This run uses the ASAP7 PDK with modified .lib files. The gates' delay, capacitance and power values were changed, so the results differ from those of the original ASAP7. The other PDK files (.lef, .gds, wire RC) are unchanged.

===== src/rtl/serial_regfile_pkg.sv =====
// Shared sizing helpers, FSM state type and geometry check for serial_regfile.
package serial_regfile_pkg;

  typedef enum logic {IDLE, RUN} state_t;

  function automatic int calc_phases(input int xlen, input int slice);
    return xlen / slice;
  endfunction

  function automatic int calc_aw(input int nregs);
    return (nregs > 1) ? $clog2(nregs) : 1;
  endfunction

  function automatic int calc_pw(input int phases);
    return (phases > 1) ? $clog2(phases) : 1;
  endfunction

  // Operand must split into whole slices and take at least two phases.
  function automatic bit geometry_ok(input int xlen, input int slice);
    return (slice > 0) && (xlen % slice == 0) && (xlen / slice >= 2);
  endfunction

endpackage


===== src/rtl/serial_regfile_slice_shifter.sv =====
// PHASES-deep slice shift register: parallel load, LSB-first slice out, slot-indexed slice in.
module slice_shifter
  import serial_regfile_pkg::*;
#(
  parameter  int XLEN   = 32,
  parameter  int SLICE  = 8,
  localparam int PHASES = calc_phases(XLEN, SLICE),
  localparam int PW     = calc_pw(PHASES)
) (
  input  logic             clk,
  input  logic             rst,
  input  logic             clear,
  input  logic             load,
  input  logic [XLEN-1:0]  load_val,
  input  logic             shift,
  input  logic             wr,
  input  logic [PW-1:0]    slot,
  input  logic [SLICE-1:0] din,
  output logic [SLICE-1:0] dout,
  output logic [XLEN-1:0]  merged
);

  logic [PHASES-1:0][SLICE-1:0] sr;
  logic [PHASES-1:0][SLICE-1:0] sr_wr;

  // Contents with this cycle's incoming slice already in place.
  always_comb begin
    sr_wr = sr;
    if (wr) sr_wr[slot] = din;
  end

  always_ff @(posedge clk) begin
    if (rst || clear)  sr <= '0;
    else if (load)     sr <= load_val;
    else if (shift)    sr <= {{SLICE{1'b0}}, sr[PHASES-1:1]};
    else if (wr)       sr <= sr_wr;
  end

  assign dout   = sr[0];
  assign merged = sr_wr;

endmodule


===== src/rtl/serial_regfile.sv =====
// Phase-multiplexed integer register file: XLEN operands moved over SLICE-bit buses, LSB first.
// Optional SERIAL_REGFILE_BYPASS_EN forwards a back-to-back commit into the next snapshot.
module serial_regfile
  import serial_regfile_pkg::*;
#(
  parameter  int XLEN   = 32,
  parameter  int SLICE  = 8,
  parameter  int NREGS  = 16,
  localparam int PHASES = calc_phases(XLEN, SLICE),
  localparam int AW     = calc_aw(NREGS),
  localparam int PW     = calc_pw(PHASES)
) (
  input  logic             clk,
  input  logic             rst,
  input  logic             start,
  input  logic [AW-1:0]    rs1,
  input  logic [AW-1:0]    rs2,
  input  logic [AW-1:0]    rd,
  input  logic             we,
  input  logic [SLICE-1:0] rd_slice,
  output logic [SLICE-1:0] rs1_slice,
  output logic [SLICE-1:0] rs2_slice,
  output logic [PW-1:0]    phase,
  output logic             busy,
  output logic             done
);

  if (!geometry_ok(XLEN, SLICE)) begin : g_bad_geometry
    $error("serial_regfile: XLEN must be a multiple of SLICE with at least 2 phases");
  end

  state_t          state, state_nx;
  logic            accept, last, commit;
  logic [AW-1:0]   rd_q;
  logic            we_q;
  logic [XLEN-1:0] regs [NREGS];
  logic [XLEN-1:0] rs1_rd, rs2_rd, rs1_snap, rs2_snap, commit_val;
  logic [SLICE-1:0] asm_dout_unused;
  logic [XLEN-1:0]  rs1_merged_unused, rs2_merged_unused;

  assign last   = (state == RUN) && (phase == PW'(PHASES - 1));
  assign commit = last && we_q && (rd_q != '0) && (32'(rd_q) < NREGS);

  always_ff @(posedge clk) begin
    if (rst) state <= IDLE;
    else     state <= state_nx;
  end

  // A start is only honoured when idle or in the final phase (back-to-back).
  always_comb begin
    state_nx = state;
    accept   = 1'b0;
    case (state)
      IDLE: if (start) begin
        accept   = 1'b1;
        state_nx = RUN;
      end
      RUN: if (last) begin
        accept   = start;
        state_nx = start ? RUN : IDLE;
      end
      default: state_nx = IDLE;
    endcase
  end

  always_ff @(posedge clk) begin
    if (rst) begin
      phase <= '0;
      rd_q  <= '0;
      we_q  <= 1'b0;
    end else begin
      if (accept || last)     phase <= '0;
      else if (state == RUN)  phase <= phase + PW'(1);
      if (accept) begin
        rd_q <= rd;
        we_q <= we;
      end
    end
  end

  // x0 and out-of-range addresses read as zero.
  always_comb begin
    rs1_rd = '0;
    rs2_rd = '0;
    if (rs1 != '0 && 32'(rs1) < NREGS) rs1_rd = regs[rs1];
    if (rs2 != '0 && 32'(rs2) < NREGS) rs2_rd = regs[rs2];
  end

`ifdef SERIAL_REGFILE_BYPASS_EN
  always_comb begin
    rs1_snap = (commit && rs1 == rd_q) ? commit_val : rs1_rd;
    rs2_snap = (commit && rs2 == rd_q) ? commit_val : rs2_rd;
  end
`else
  assign rs1_snap = rs1_rd;
  assign rs2_snap = rs2_rd;
`endif

  always_ff @(posedge clk) begin
    if (rst) begin
      for (int i = 0; i < NREGS; i++) regs[i] <= '0;
    end else if (commit) begin
      regs[rd_q] <= commit_val;
    end
  end

  // Read shifters clear at the end of a run so the buses idle at zero.
  slice_shifter #(.XLEN(XLEN), .SLICE(SLICE)) u_rs1 (
    .clk(clk), .rst(rst), .clear(last && !start), .load(accept), .load_val(rs1_snap),
    .shift(state == RUN), .wr(1'b0), .slot('0), .din('0),
    .dout(rs1_slice), .merged(rs1_merged_unused)
  );

  slice_shifter #(.XLEN(XLEN), .SLICE(SLICE)) u_rs2 (
    .clk(clk), .rst(rst), .clear(last && !start), .load(accept), .load_val(rs2_snap),
    .shift(state == RUN), .wr(1'b0), .slot('0), .din('0),
    .dout(rs2_slice), .merged(rs2_merged_unused)
  );

  // Write assembly; its merged view carries the live final slice during the commit cycle.
  slice_shifter #(.XLEN(XLEN), .SLICE(SLICE)) u_rd (
    .clk(clk), .rst(rst), .clear(1'b0), .load(1'b0), .load_val('0),
    .shift(1'b0), .wr(state == RUN), .slot(phase), .din(rd_slice),
    .dout(asm_dout_unused), .merged(commit_val)
  );

  assign busy = (state == RUN);
  assign done = last;

endmodule


===== config.mk =====
export PLATFORM = asap7
export DESIGN_NAME = serial_regfile
export DESIGN_NICKNAME = d
export VERILOG_FILES = /design/src/rtl/serial_regfile_pkg.sv /design/src/rtl/serial_regfile_slice_shifter.sv /design/src/rtl/serial_regfile.sv
export SDC_FILE = /design/constraint.sdc
export NUM_CORES = 1
export LEC_CHECK = 0
export ABC_AREA = 1
export BUFFER_PORTS_ARGS = -buffer_cell BUFx4_ASAP7_75t_R
export CORE_MARGIN = 2.5
export CORE_UTILIZATION = 55
export CORNER = WC
export CTS_CLUSTER_SIZE = 16
export DETAILED_ROUTE_END_ITERATION = 8
export PLACE_DENSITY = 0.73
export SETUP_SLACK_MARGIN = 50.0
export SLEW_MARGIN = 0
export SYNTH_ARGS = -nofsm -noshare
export SYNTH_HDL_FRONTEND = slang
export SYNTH_SLANG_ARGS = --single-unit
export WC_NLDM_LIB_FILES = /design/modified/asap7sc7p5t_AO_RVT_SS_nldm_211120.lib /design/modified/asap7sc7p5t_INVBUF_RVT_SS_nldm_220122.lib /design/modified/asap7sc7p5t_OA_RVT_SS_nldm_211120.lib /design/modified/asap7sc7p5t_SIMPLE_RVT_SS_nldm_211120.lib /design/modified/asap7sc7p5t_SEQ_RVT_SS_nldm_220123.lib

===== constraint.sdc =====
# times in ps, capacitances in fF
create_clock -name clk -period 436 [get_ports clk]
set_input_delay 65.4 -clock clk [delete_from_list [all_inputs] [get_ports clk]]
set_output_delay 65.4 -clock clk [all_outputs]
set_load 3 [all_outputs]

===== asap7_excerpts/config.mk =====
# From asap7/config.mk (excerpt)
# A value set with ?= is a default, which the design's own settings replace.
export DONT_USE_CELLS          = *x1p*_ASAP7* *xp*_ASAP7*
export DONT_USE_CELLS          += SDF* ICG*
export PLACE_DENSITY ?= 0.60
export MIN_ROUTING_LAYER       ?= M2
export MIN_CLK_ROUTING_LAYER   ?= M4
export MAX_ROUTING_LAYER       ?= M7

===== asap7_excerpts/tech.lef =====
# From asap7/lef/asap7_tech_1x_201209.lef (excerpt)
LAYER M1
  TYPE ROUTING ;
  DIRECTION VERTICAL ;
  PITCH 0.036 ;
  WIDTH 0.018 ;
END M1
LAYER M2
  TYPE ROUTING ;
  DIRECTION HORIZONTAL ;
  WIDTH 0.018 ;
  PITCH 0.045 0.036 ;
END M2
LAYER M3
  TYPE ROUTING ;
  DIRECTION VERTICAL ;
  PITCH 0.036 ;
  WIDTH 0.018 ;
END M3
LAYER M4
  TYPE ROUTING ;
  DIRECTION HORIZONTAL ;
  PITCH 0.048 ;
  WIDTH 0.024 ;
END M4
LAYER M5
  TYPE ROUTING ;
  DIRECTION VERTICAL ;
  PITCH 0.048 ;
  WIDTH 0.024 ;
END M5
LAYER M6
  TYPE ROUTING ;
  DIRECTION HORIZONTAL ;
  PITCH 0.064 ;
  WIDTH 0.032 ;
END M6
LAYER M7
  TYPE ROUTING ;
  DIRECTION VERTICAL ;
  PITCH 0.064 ;
  WIDTH 0.032 ;
  TYPE ROUTING ;
  DIRECTION VERTICAL ;
END M7
# From asap7/lef/asap7sc7p5t_28_R_1x_220121a.lef (excerpt)
SITE asap7sc7p5t
  CLASS CORE ;
  SIZE 0.054 BY 0.270 ;
END asap7sc7p5t

===== asap7_excerpts/setRC.tcl =====
# From asap7/setRC.tcl (excerpt)
# Resistance in kohm and capacitance in fF, per um of wire. Final timing uses extracted values instead.
set_layer_rc -layer M2 -resistance 4.62311E-02 -capacitance 1.84542E-01
set_layer_rc -layer M3 -resistance 3.63251E-02 -capacitance 1.53955E-01
set_layer_rc -layer M4 -resistance 2.03083E-02 -capacitance 1.89434E-01
set_layer_rc -layer M5 -resistance 1.93005E-02 -capacitance 1.71593E-01
set_layer_rc -layer M6 -resistance 1.18619E-02 -capacitance 1.76146E-01
set_layer_rc -layer M7 -resistance 1.25311E-02 -capacitance 1.47030E-01
set_wire_rc -signal -resistance 3.23151E-02 -capacitance 1.73323E-01
set_wire_rc -clock -resistance 5.13971E-02 -capacitance 1.44549E-01

===== asap7_excerpts/modified/cells.lib =====
/* Modified .lib (not the original ASAP7 values) */
/* An excerpt, not the whole library; the values are the modified ones that the flow read. It holds,
   for a selection of cell families, the type with the most instances after synthesis (run 1). It
   also covers part of the worst setup path after layout (run 1). Delay tables are given for some
   arcs of that path, cut to the rows and columns near its slews and loads. Of an arc's conditions,
   only those that set its delay on the path are kept. Further tables are examples, with their first
   few index points only. Units and nominal conditions, the same in each file, are given once. Other
   cells, attributes and tables are omitted. */
/* /design/modified/asap7sc7p5t_AO_RVT_SS_nldm_211120.lib (modified) */
library (asap7sc7p5t_AO_RVT_SS_nldm_211120) {
  delay_model : table_lookup;
  capacitive_load_unit (1,ff);
  leakage_power_unit : "1pW";
  time_unit : "1ps";
  voltage_unit : "1V";
  nom_voltage : 0.63;
  lu_table_template (delay_template_7x7_x1) {
    variable_1 : input_net_transition;
    variable_2 : total_output_net_capacitance;
  }
  cell (AOI21x1_ASAP7_75t_R) {
    area : 0.11664;
    leakage_power () {
      value : 922.473;
    }
    pin (Y) {
      direction : output;
      function : "(!A1 * !B) + (!A2 * !B)";
      max_capacitance : 23.04;
      timing () {
        related_pin : "A1";
        timing_sense : negative_unate;
        timing_type : combinational;
        cell_fall (delay_template_7x7_x1) {
          index_1 ("10, 20");
          index_2 ("0.72, 1.44, 2.88");
          values ( \
            "15.574, 19.5602, 27.5038", \
            "19.6526, 23.7249, 31.3902" \
          );
        }
      }
    }
    pin (A1) {
      direction : input;
      capacitance : 0.905916;
    }
    pin (A2) {
      direction : input;
      capacitance : 0.77911;
    }
    pin (B) {
      direction : input;
      capacitance : 0.938388;
    }
  }
}
/* /design/modified/asap7sc7p5t_INVBUF_RVT_SS_nldm_220122.lib (modified) */
library (asap7sc7p5t_INVBUF_RVT_SS_nldm_211120) {
  lu_table_template (delay_template_7x7_x1) {
    variable_1 : input_net_transition;
    variable_2 : total_output_net_capacitance;
  }
  cell (BUFx12f_ASAP7_75t_R) {
    area : 0.26244;
    pin (Y) {
      direction : output;
      function : "A";
      max_capacitance : 368.64;
      timing () {
        related_pin : "A";
        timing_sense : positive_unate;
        timing_type : combinational;
        cell_fall (delay_template_7x7_x1) {
          index_1 ("20, 40");
          index_2 ("11.52, 23.04");
          values ( \
            "28.9607, 34.1259", \
            "35.1247, 40.3227" \
          );
        }
      }
    }
    pin (A) {
      direction : input;
      capacitance : 1.54481;
    }
  }
  cell (BUFx2_ASAP7_75t_R) {
    area : 0.0729;
    leakage_power () {
      value : 1131.54;
    }
    pin (Y) {
      direction : output;
      function : "A";
      max_capacitance : 92.16;
    }
    pin (A) {
      direction : input;
      capacitance : 0.359615;
    }
  }
  cell (INVx1_ASAP7_75t_R) {
    area : 0.04374;
    leakage_power () {
      value : 502.082;
    }
    pin (Y) {
      direction : output;
      function : "!A";
      max_capacitance : 46.08;
      timing () {
        related_pin : "A";
        timing_sense : negative_unate;
        timing_type : combinational;
        cell_rise (delay_template_7x7_x1) {
          index_1 ("5, 10, 20");
          index_2 ("0.72, 1.44, 2.88");
          values ( \
            "9.83667, 14.4771, 23.6399", \
            "11.5884, 16.2608, 25.4342", \
            "15.0579, 19.8285, 29.0224" \
          );
        }
      }
    }
    pin (A) {
      direction : input;
      capacitance : 0.613492;
    }
  }
}
/* /design/modified/asap7sc7p5t_OA_RVT_SS_nldm_211120.lib (modified) */
library (asap7sc7p5t_OA_RVT_SS_nldm_211120) {
  lu_table_template (delay_template_7x7_x1) {
    variable_1 : input_net_transition;
    variable_2 : total_output_net_capacitance;
  }
  power_lut_template (power_template_7x7_x1) {
    variable_1 : input_transition_time;
    variable_2 : total_output_net_capacitance;
  }
  cell (OAI21x1_ASAP7_75t_R) {
    area : 0.11664;
    leakage_power () {
      value : 725.5;
    }
    pin (Y) {
      direction : output;
      function : "(!A1 * !A2) + (!B)";
      max_capacitance : 46.08;
      timing () {
        related_pin : "B";
        timing_sense : negative_unate;
        timing_type : combinational;
        when : "(!A1 * A2)";
        cell_fall (delay_template_7x7_x1) {
          index_1 ("20, 40, 80");
          index_2 ("0.72, 1.44");
          values ( \
            "20.0282, 24.1347", \
            "26.1257, 31.4841", \
            "34.2987, 41.7521" \
          );
        }
      }
      internal_power () {
        related_pin : "B";
        when : "(!A1 * A2)";
        rise_power (power_template_7x7_x1) {
          index_1 ("5, 10");
          index_2 ("0.72, 1.44, 2.88");
          values ( \
            "0.229075, 0.231942, 0.234457", \
            "0.225004, 0.227864, 0.231919" \
          );
        }
      }
    }
    pin (A1) {
      direction : input;
      capacitance : 0.966546;
    }
    pin (A2) {
      direction : input;
      capacitance : 0.821905;
    }
    pin (B) {
      direction : input;
      capacitance : 1.09751;
    }
  }
}
/* /design/modified/asap7sc7p5t_SIMPLE_RVT_SS_nldm_211120.lib (modified) */
library (asap7sc7p5t_SIMPLE_RVT_SS_nldm_211120) {
  lu_table_template (delay_template_7x7_x1) {
    variable_1 : input_net_transition;
    variable_2 : total_output_net_capacitance;
  }
  power_lut_template (power_template_7x7_x1) {
    variable_1 : input_transition_time;
    variable_2 : total_output_net_capacitance;
  }
  cell (AND2x2_ASAP7_75t_R) {
    area : 0.08748;
    leakage_power () {
      value : 903.384;
    }
    pin (Y) {
      direction : output;
      function : "(A * B)";
      max_capacitance : 92.16;
      timing () {
        related_pin : "A";
        timing_sense : positive_unate;
        timing_type : combinational;
        cell_rise (delay_template_7x7_x1) {
          index_1 ("5, 10, 20");
          index_2 ("1.44, 2.88");
          values ( \
            "35.1312, 42.1754", \
            "36.9015, 43.9423", \
            "40.1538, 47.1726" \
          );
        }
      }
    }
    pin (A) {
      direction : input;
      capacitance : 0.384847;
    }
    pin (B) {
      direction : input;
      capacitance : 0.421734;
    }
  }
  cell (NAND2x1_ASAP7_75t_R) {
    area : 0.08748;
    leakage_power () {
      value : 764.925;
    }
    pin (Y) {
      direction : output;
      function : "(!A) + (!B)";
      max_capacitance : 46.08;
      internal_power () {
        related_pin : "B";
        rise_power (power_template_7x7_x1) {
          index_1 ("5, 10, 20");
          index_2 ("0.72, 1.44, 2.88");
          values ( \
            "0.0959971, 0.0989997, 0.101184", \
            "0.0920545, 0.0958142, 0.0984182", \
            "0.0889929, 0.091021, 0.0948172" \
          );
        }
      }
    }
    pin (A) {
      direction : input;
      capacitance : 0.656678;
    }
    pin (B) {
      direction : input;
      capacitance : 0.656355;
    }
  }
  cell (NAND2x2_ASAP7_75t_R) {
    area : 0.1458;
    pin (Y) {
      direction : output;
      function : "(!A) + (!B)";
      max_capacitance : 92.16;
      timing () {
        related_pin : "A";
        timing_sense : negative_unate;
        timing_type : combinational;
        cell_rise (delay_template_7x7_x1) {
          index_1 ("20, 40, 80, 160");
          index_2 ("1.44, 2.88");
          values ( \
            "27.6154, 34.1725", \
            "36.8677, 44.4283", \
            "49.5334, 59.9434", \
            "67.3799, 81.5598" \
          );
        }
      }
    }
    pin (A) {
      direction : input;
      capacitance : 1.27177;
    }
    pin (B) {
      direction : input;
      capacitance : 1.35677;
    }
  }
  cell (NOR2x1_ASAP7_75t_R) {
    area : 0.08748;
    leakage_power () {
      value : 500.436;
    }
    pin (Y) {
      direction : output;
      function : "(!A * !B)";
      max_capacitance : 46.08;
      timing () {
        related_pin : "B";
        timing_sense : negative_unate;
        timing_type : combinational;
        cell_rise (delay_template_7x7_x1) {
          index_1 ("40, 80");
          index_2 ("0.72, 1.44, 2.88");
          values ( \
            "22.9524, 30.0853, 41.3955", \
            "28.4663, 37.8477, 53.1574" \
          );
        }
      }
    }
    pin (A) {
      direction : input;
      capacitance : 0.977813;
    }
    pin (B) {
      direction : input;
      capacitance : 0.99388;
    }
  }
  cell (OR2x2_ASAP7_75t_R) {
    area : 0.08748;
    pin (Y) {
      direction : output;
      function : "(A) + (B)";
      max_capacitance : 92.16;
      timing () {
        related_pin : "A";
        timing_sense : positive_unate;
        timing_type : combinational;
        cell_fall (delay_template_7x7_x1) {
          index_1 ("5, 10, 20");
          index_2 ("1.44, 2.88");
          values ( \
            "42.9332, 49.2394", \
            "44.6028, 50.9422", \
            "47.6883, 54.0255" \
          );
        }
      }
    }
    pin (A) {
      direction : input;
      capacitance : 0.406809;
    }
    pin (B) {
      direction : input;
      capacitance : 0.418666;
    }
  }
  cell (OR3x1_ASAP7_75t_R) {
    area : 0.08748;
    leakage_power () {
      value : 456.661;
    }
    pin (Y) {
      direction : output;
      function : "(A) + (B) + (C)";
      max_capacitance : 46.08;
    }
    pin (A) {
      direction : input;
      capacitance : 0.472294;
    }
    pin (B) {
      direction : input;
      capacitance : 0.439377;
    }
    pin (C) {
      direction : input;
      capacitance : 0.439825;
    }
  }
  cell (XNOR2x2_ASAP7_75t_R) {
    area : 0.16038;
    leakage_power () {
      value : 1869.58;
    }
    pin (Y) {
      direction : output;
      function : "(A * B) + (!A * !B)";
      max_capacitance : 92.16;
      timing () {
        related_pin : "A";
        timing_sense : positive_unate;
        timing_type : combinational;
        when : "B";
        cell_rise (delay_template_7x7_x1) {
          index_1 ("5, 10, 20");
          index_2 ("1.44, 2.88, 5.76");
          values ( \
            "32.5482, 38.5549, 48.9336", \
            "33.8989, 39.9078, 50.2875", \
            "36.5612, 42.5591, 52.942" \
          );
        }
      }
    }
    pin (A) {
      direction : input;
      capacitance : 0.658599;
    }
    pin (B) {
      direction : input;
      capacitance : 0.626917;
    }
  }
}
/* /design/modified/asap7sc7p5t_SEQ_RVT_SS_nldm_220123.lib (modified) */
library (asap7sc7p5t_SEQ_RVT_SS_nldm_220123) {
  lu_table_template (delay_template_7x7) {
    variable_1 : input_net_transition;
    variable_2 : total_output_net_capacitance;
  }
  power_lut_template (passive_power_template_7x1) {
    variable_1 : input_transition_time;
  }
  cell (DFFHQNx1_ASAP7_75t_R) {
    area : 0.2916;
    leakage_power () {
      value : 1479.67;
    }
    pin (QN) {
      direction : output;
      function : "IQN";
      max_capacitance : 46.08;
      timing () {
        related_pin : "CLK";
        timing_sense : non_unate;
        timing_type : rising_edge;
        cell_fall (delay_template_7x7) {
          index_1 ("10, 20");
          index_2 ("0.72, 1.44, 2.88");
          values ( \
            "59.4352, 66.4105, 77.4069", \
            "62.475, 69.4503, 80.4387" \
          );
        }
      }
    }
    pin (CLK) {
      direction : input;
      capacitance : 0.321579;
      internal_power () {
        when : "(!D * !QN)";
        fall_power (passive_power_template_7x1) {
          index_1 ("5, 10, 20");
          values ( \
            "0.257242, 0.256043, 0.253708" \
          );
        }
      }
    }
    pin (D) {
      direction : input;
      capacitance : 0.377803;
    }
    ff (IQN,IQNN) {
      clocked_on : "CLK";
      next_state : "!D";
    }
  }
}

(results with the modified .lib)
Cells and area after synthesis (run 1), for the excerpt's cell types
Cells by type: NAND2x1 (count 1160, total area 101.477 um2); OAI21x1 (count 910, total area 106.142 um2); DFFHQNx1 (count 584, total area 170.294 um2); INVx1 (count 541, total area 23.663 um2); AOI21x1 (count 485, total area 56.570 um2); BUFx2 (count 267, total area 19.464 um2); NOR2x1 (count 246, total area 21.520 um2); AND2x2 (count 30, total area 2.624 um2); OR3x1 (count 16, total area 1.400 um2); NAND2x2 (count 5, total area 0.729 um2); OR2x2 (count 3, total area 0.262 um2); XNOR2x2 (count 1, total area 0.160 um2); types not in the excerpt (17) (count 304, total area 30.764 um2); total (count 4552, total area 535.071 um2).

Worst setup path after layout (run 1), arc by arc
With extracted wires. A load is pins plus wire; the timer also models wire resistance, so a delay can differ from the table's value at that load.

Kind: flip-flop to flip-flop. Launch clock arrival: 116.1 ps.

Arc by arc: DFFHQNx1 (arc CLK to QN, edges rise to fall, input wire delay 0.0 ps, input slew 15.1 ps, fanout 2, output load 2.10 fF, arc delay 72.9 ps); NOR2x1 (arc B to Y, edges fall to rise, input wire delay 0.1 ps, input slew 40.1 ps, fanout 2, output load 2.60 fF, arc delay 39.2 ps); NAND2x2 (arc A to Y, edges rise to fall, input wire delay 0.2 ps, input slew 54.3 ps, fanout 2, output load 1.72 fF, arc delay 28.4 ps); BUFx6f (arc A to Y, edges fall to fall, input wire delay 0.1 ps, input slew 28.0 ps, fanout 5, output load 4.41 fF, arc delay 29.1 ps); OR2x2 (arc A to Y, edges fall to fall, input wire delay 1.5 ps, input slew 15.0 ps, fanout 1, output load 2.04 fF, arc delay 48.7 ps); NOR2x2 (arc B to Y, edges fall to rise, input wire delay 0.2 ps, input slew 25.7 ps, fanout 3, output load 2.96 fF, arc delay 26.1 ps); BUFx6f (arc A to Y, edges rise to rise, input wire delay 0.2 ps, input slew 35.0 ps, fanout 5, output load 4.69 fF, arc delay 29.4 ps); AOI21x1 (arc A1 to Y, edges rise to fall, input wire delay 0.8 ps, input slew 16.6 ps, fanout 1, output load 0.94 fF, arc delay 19.5 ps); BUFx6f (arc A to Y, edges fall to fall, input wire delay 0.1 ps, input slew 50.1 ps, fanout 5, output load 9.75 fF, arc delay 40.3 ps); BUFx12f (arc A to Y, edges fall to fall, input wire delay 0.5 ps, input slew 23.0 ps, fanout 9, output load 18.38 fF, arc delay 27.7 ps); NAND2x2 (arc A to Y, edges fall to rise, input wire delay 14.0 ps, input slew 49.3 ps, fanout 1, output load 1.16 fF, arc delay 38.2 ps); OAI21x1 (arc B to Y, edges rise to fall, input wire delay 0.1 ps, input slew 38.1 ps, fanout 1, output load 0.51 fF, arc delay 24.0 ps).

Data arrival time: 557.4 ps. Required time: 541.2 ps. Slack: -16.2 ps.

(results with the modified .lib)
==> run metrics, run 1 <==
status=finished with violations; failing checks=setup timing; post-synthesis instance total=4552; most used cell, CP=BUFx6f; # diodes=0; Worst Hold Class=primary input to register; Max Clk Rate=~2200 MHz; Distinct cells, synth=29; Core Util, Final=64.3%; critical path endpoint category=register; Nets=4688; io pins=44; Psw=0.000629 W; Post-Route Setup TNS=-533 ps; hold_buf cts=0; synthesized area=535 sq um; Synth area leader=DFFHQNx1; syn_nets=4576; Clk pwr share=43.6%; largest net degree at the start of global routing=44; via/cell ratio=8.28; Worst-Skew Late Latency=118 ps; final cell count without fillers=between 4000 and 5000; Cell Rows=114; share of post-route cells with drive strength above 1=18.7%; LEAKAGE=4600 nW; Power Dens Cells=3130 mW/mm^2; Worst path max stage delay=around 73 ps; CTS tree=done; Slew Limit Fails=0; vias in the first global route=35000; Die Y=36.2 microns; GRT Residual Overflow=0; minimum clock period after layout=452 ps; drt pass-1 iters=4; Arrival @ worst endpoint=557 ps; Rel. slew slack=48.6%; final setup fails=~110; Syn Area/Cell=0.118 sq um; GRT Resource Usage Total=13.9%; VDD IR-drop max=0.00289 V; CP required=around 540 ps; Initial DRC Count=620; Port Buffers=43; RSZ-0062 raised after global routing=true; clock tree root buffer cell=BUFx8; Pint=0.00129 W; flops & latches, synth=slightly below 600; main area contributors after synthesis=DFFHQNx1, OAI21x1, NAND2x1; Final ANT Viol Nets=0; final WL=approximately 16 mm; die area=0.00131 sq mm; Post-synth top cells=NAND2x1, OAI21x1, DFFHQNx1; Critical Path Source Type=register; cell area after layout=around 600 sq um; Worst Skew=12.9 ps; Area growth syn-to-layout=15.0%; RR Startpoint=phase[1]$_SDFFE_PP0P_; clk sinks=584; most frequent cell after synthesis=NAND2x1; sequential area share after synthesis=around a third; predominant post-synthesis flop cell=DFFHQNx1; CTS H-tree lvls=2; largest fanout on the critical path=9; Comb pwr share=a little under a fifth; yosys warns=1; Synth async-reset ratio=0%; via count=around 41000; CP Cell Sequence=NOR2x1 > NAND2x2 > BUFx6f > OR2x2 > NOR2x2 > BUFx6f > AOI21x1 > BUFx6f > BUFx12f > NAND2x2 > OAI21x1; Setup CP Type=register to register; WL/cell=3.18 microns; number of remaining DRC errors=0; sequential share of power=38.1%; final hold violation count=0; Critical Path Start=phase[1]$_SDFFE_PP0P_; top cell family by delay on the critical path=simple AND/OR/NAND/NOR gates; top-area cell type share of the netlist area=a little under a third; CP max-delay cell=DFFHQNx1; Sw Ratio=32.7%; Max Cap Violations=0; Post-Place Setup Slack=-7.49 ps; worst path buffer plus inverter count=4; Initial Util=55.9%; Tcrit/Tclk final=104%; global-route wire length before repair=22.2 mm; Slew @ Worst Pin=164 ps; Core Region=roughly 960 sq um; post-DP HPWL=roughly 11 mm; DP Cell Count=~4800; clock slew at reported path FFs=15 ps; Num CTS Buffers=44; Placed Area=roughly 560 sq um; gpl congestion=0.623; HP Start=we; DIE WIDTH=36.2 microns; final setup margin=-16.2 ps; Max clock buf depth=3
## through the flow
stage | hold WS, ps | total power, W
floorplan | 66.7 | 0.000971
global placement | 68.3 | 0.00108
detailed placement | 69.0 | 0.00108
CTS | 11.8 | 0.00190
global route | 11.2 | 0.00197
finish | 21.9 | 0.00193
## layout by cell type, fill, tap and decap left out, types with 41 or more instances in the layout
cell type / netlist / routed
AO21x1: 93 / 90
AOI21x1: 485 / 485
BUFx12f: 0 / 64
BUFx16f: 0 / 41
BUFx6f: 15 / 320
DFFHQNx1: 584 / 584
INVx1: 541 / 531
NAND2x1: 1160 / 902
NAND2x2: 5 / 263
NOR2x1: 246 / 235
OA21x2: 44 / 44
OAI21x1: 910 / 910
## worst register-to-register path: stages, from the launching register on
cell	delay, ps
DFFHQNx1	73
NOR2x1	39
NAND2x2	29
BUFx6f	29
OR2x2	50
NOR2x2	26
BUFx6f	30
AOI21x1	20
BUFx6f	40
BUFx12f	28
NAND2x2	52
OAI21x1	24
## sequential cells by signal, summed over array words and instances (netlist names)
name and cells:
busy 1, phase 2, rd_q 4, regs 480, u_rd.dout 8, u_rd.sr 24, u_rs1.dout 8, u_rs1.sr 24
u_rs2.dout 8, u_rs2.sr 24, we_q 1
## power by group through the flow
stage / clock network, W / logic (W) / registers [W]
floorplan: 0 / 0.000221 / 0.000750
global placement: 0 / 0.000324 / 0.000752
detailed placement: 0 / 0.000325 / 0.000752
CTS: 0.000833 / 0.000336 / 0.000735
global route: 0.000875 / 0.000362 / 0.000734
finish: 0.000840 / 0.000353 / 0.000735
## routing by layer
metal  wire length [microns]  track usage (%)
M7                        15           0.0466
M6                         6           0.0139
M5                       421             2.93
M4                      2350             2.99
M3                      8010             29.5
M2                      5010             31.7
## path summary, 6_finish.rpt
kind,to,slack [ps],cells after the start
worst max-delay path,regs[3][17]$_SDFFCE_PN0P_,-16,11
worst min-delay path,we_q$_SDFFE_PP0P_,22,2
worst max register to register,regs[3][17]$_SDFFCE_PN0P_,-16,11
worst min register to register,regs[10][18]$_SDFFCE_PN0P_,68,1
## timing repair
| action | CTS | global route |
|---|---|---|
| gates resized for setup | 175 | 243 |
| cloned | 12 | 14 |
| setup buffers | 43 | 22 |
| pin swaps | 23 | 55 |
| endpoints found under the setup margin | 562 | 563 |
## cell type report
class,instances,area [sq um]
clock buffer,56,14.9
clock inverter,11,0.642
fill,4816,342
inverter,548,24.6
multi-input combinational,3051,327
sequential,584,170
tap,286,8.34
timing repair buffer,435,69.4
## cell families (layout without fill, tap and decap cells)
logic type / after synthesis / count (layout) / share of synthesized area [%]
XOR/XNOR: 1 / 1 / 0.0300
buffers and inverters: 917 / 1050 / 10.0
AO/OA/AOI/OAI: 1545 / 1545 / 33.1
AND/OR/NAND/NOR: 1505 / 1505 / 25.0
flip-flops: 584 / 584 / 31.8
(Power assumes the default switching activity.)
==> inputs of run 2 (changes only) <==
TNS_END_PERCENT = 5   (was not set)
(results with the modified .lib)
==> run 2 against run 1 <==
Compared with the run above: the flow still finishes with violations (setup timing); highest routed layer is now M6; maximum frequency rose by 0.76%; global-route usage fell by 0.13 points; clock skew fell by 1.6 ps; register-to-register slack improved by 3 ps; flip-flop and latch count did not move; utilization fell by 2.1 points.
==> run metrics, run 2 (synthesis gave the netlist of run 1 again) <==
Pint=0.00128 W; CTS H-tree lvls=2; sequential share of power=38.6%; Worst Skew=11.3 ps; Core Util, Final=62.1%; Critical Path Source Type=register; RR Startpoint=phase[0]$_SDFFE_PP0P_; Max Clk Rate=roughly 2200 MHz; Slew Limit Fails=0; LEAKAGE=4300 nW; CP Cell Sequence=NOR2x1 > NAND2x2 > BUFx6f > OR2x2 > NOR2x2 > BUFx6f > AOI21x1 > BUFx6f > BUFx12f > NAND2x1 > OAI21x1; status=finished with violations; minimum clock period after layout=449 ps; cell area after layout=595 sq um; clk sinks=584; Worst-Skew Late Latency=115 ps; Power Dens Cells=between 3000 and 4000 mW/mm^2; Psw=0.000613 W; Max clock buf depth=3; Core Region=957 sq um; DIE WIDTH=36.2 microns; RSZ-0062 raised after global routing=true; Final ANT Viol Nets=0; final setup fails=72; global-route wire length before repair=22.1 mm; most common cell after layout, fill and taps aside=NAND2x1; final hold violation count=0; HP Start=we; Max Cap Violations=0; Initial Util=55.9%; Post-Place Setup Slack=-13.5 ps; Arrival @ worst endpoint=~550 ps; via/cell ratio=8.28; GRT Residual Overflow=0; Area growth syn-to-layout=11.2%; Num CTS Buffers=43; clock tree root buffer cell=BUFx8; Worst Hold Class=primary input to register; die area=0.00131 sq mm; share of post-route cells with drive strength above 1=about 15%; number of remaining DRC errors=0; largest fanout on the critical path=8; most frequent cells in the layout=NAND2x1, OAI21x1, DFFHQNx1, INVx1, AOI21x1; clock slew at reported path FFs=between 15 and 20 ps; via count=40600; VDD IR-drop max=~0.003 V; WL/cell=3.15 microns; Largest Register=regs; CP max-delay cell=DFFHQNx1; critical path endpoint category=register; highest routed layer=M6; hold_buf cts=0; WL M2=about 5.1 mm; worst path buffer plus inverter count=4; Port Buffers=43; top cell family by delay on the critical path=simple AND/OR/NAND/NOR gates; Setup CP Type=register to register; largest net degree at the start of global routing=49; # diodes=0; total power=0.00190 W; failing checks=setup timing; Comb pwr share=between 10% and 20%; Cell Rows=between 100 and 150; final setup margin=-12.8 ps; fill cell count=5111; vias in the first global route=34800; Die Y=36.2 microns; gpl congestion=around 0.6; Critical Path Start=phase[0]$_SDFFE_PP0P_; most used cell, CP=BUFx6f; CTS tree=done; drt pass-1 iters=4; M4 Routed Length=2.30 mm; Slew @ Worst Pin=198 ps; Clk pwr share=43.4%; final WL=15.5 mm; Post-Route Setup TNS=-266 ps; Rel. slew slack=between 30% and 40%; Initial DRC Count=621; Tcrit/Tclk final=103%; WL M3=7.72 mm; max FFs per register=480; CP required=~540 ps; Placed Area=561 sq um; post-DP HPWL=10.6 mm; Worst path max stage delay=73 ps; GRT Resource Usage Total=13.8%; Sw Ratio=32.2%; io pins=44; Nets=4629
[run 2: changes by cell type in the layout (fill, tap and decap cells not counted), sizes merged]
cell,change
INV,-8
BUF,-57
[run 2: worst paths after layout]
| path | depth (start not counted) | slack [ps] | endpoint |
|---|---|---|---|
| setup reg to reg | 11 | -13 | regs[3][7]$_SDFFCE_PN0P_ |
| hold reg to reg | 1 | 68 | regs[12][24]$_SDFFCE_PN0P_ |
| setup / recovery | 11 | -13 | regs[3][7]$_SDFFCE_PN0P_ |
| hold / removal | 2 | 22 | we_q$_SDFFE_PP0P_ |
[run 2: layer usage]
layer	GRT usage (%)	vias up
M1	-	14500
M2	31.4	22600
M3	29.1	3240
M4	3.73	280
M5	2.39	8
M6	0	0
M7	0	-
[run 2: cell type report]
| type | count | area [sq um] | share of cell area [%] |
|---|---|---|---|
| Clock buffer | 57 | 15.0 | 2.52 |
| Clock inverter | 3 | 0.131 | 0.0221 |
| Inverter | 548 | 24.8 | 4.17 |
| Tap cell | 286 | 8.34 | 1.40 |
| Sequential cell | 584 | 170 | 28.6 |
| Multi-Input combinational cell | 3051 | 319 | 53.6 |
| Timing Repair Buffer | 377 | 57.6 | 9.68 |
[run 2: power by group through the flow]
stage / Combinational [W] / Sequential [W] / Clock, W
floorplan: 0.000220 / 0.000750 / 0
global placement: 0.000324 / 0.000752 / 0
detailed placement: 0.000325 / 0.000752 / 0
CTS: 0.000330 / 0.000735 / 0.000817
global route: 0.000350 / 0.000734 / 0.000857
finish: 0.000342 / 0.000734 / 0.000825
[run 2: per-stage QoR]
| stage | std cells | hold WS [ps] |
|---|---|---|
| final | 4906 | 21.8 |
| after global routing | 4906 | 14.7 |
| after CTS | 4894 | 14.0 |
| after detailed placement | 4797 | 69.1 |
| after global placement | 4797 | 68.3 |
| after floorplan | 4552 | 66.7 |
[run 2: timing repair]
item | CTS | global route
endpoints found under the setup margin | 567 | 570
gates resized for setup | 125 | 118
gates cloned | 11 | 5
pin swaps | 16 | 95
setup buffers | 26 | 7
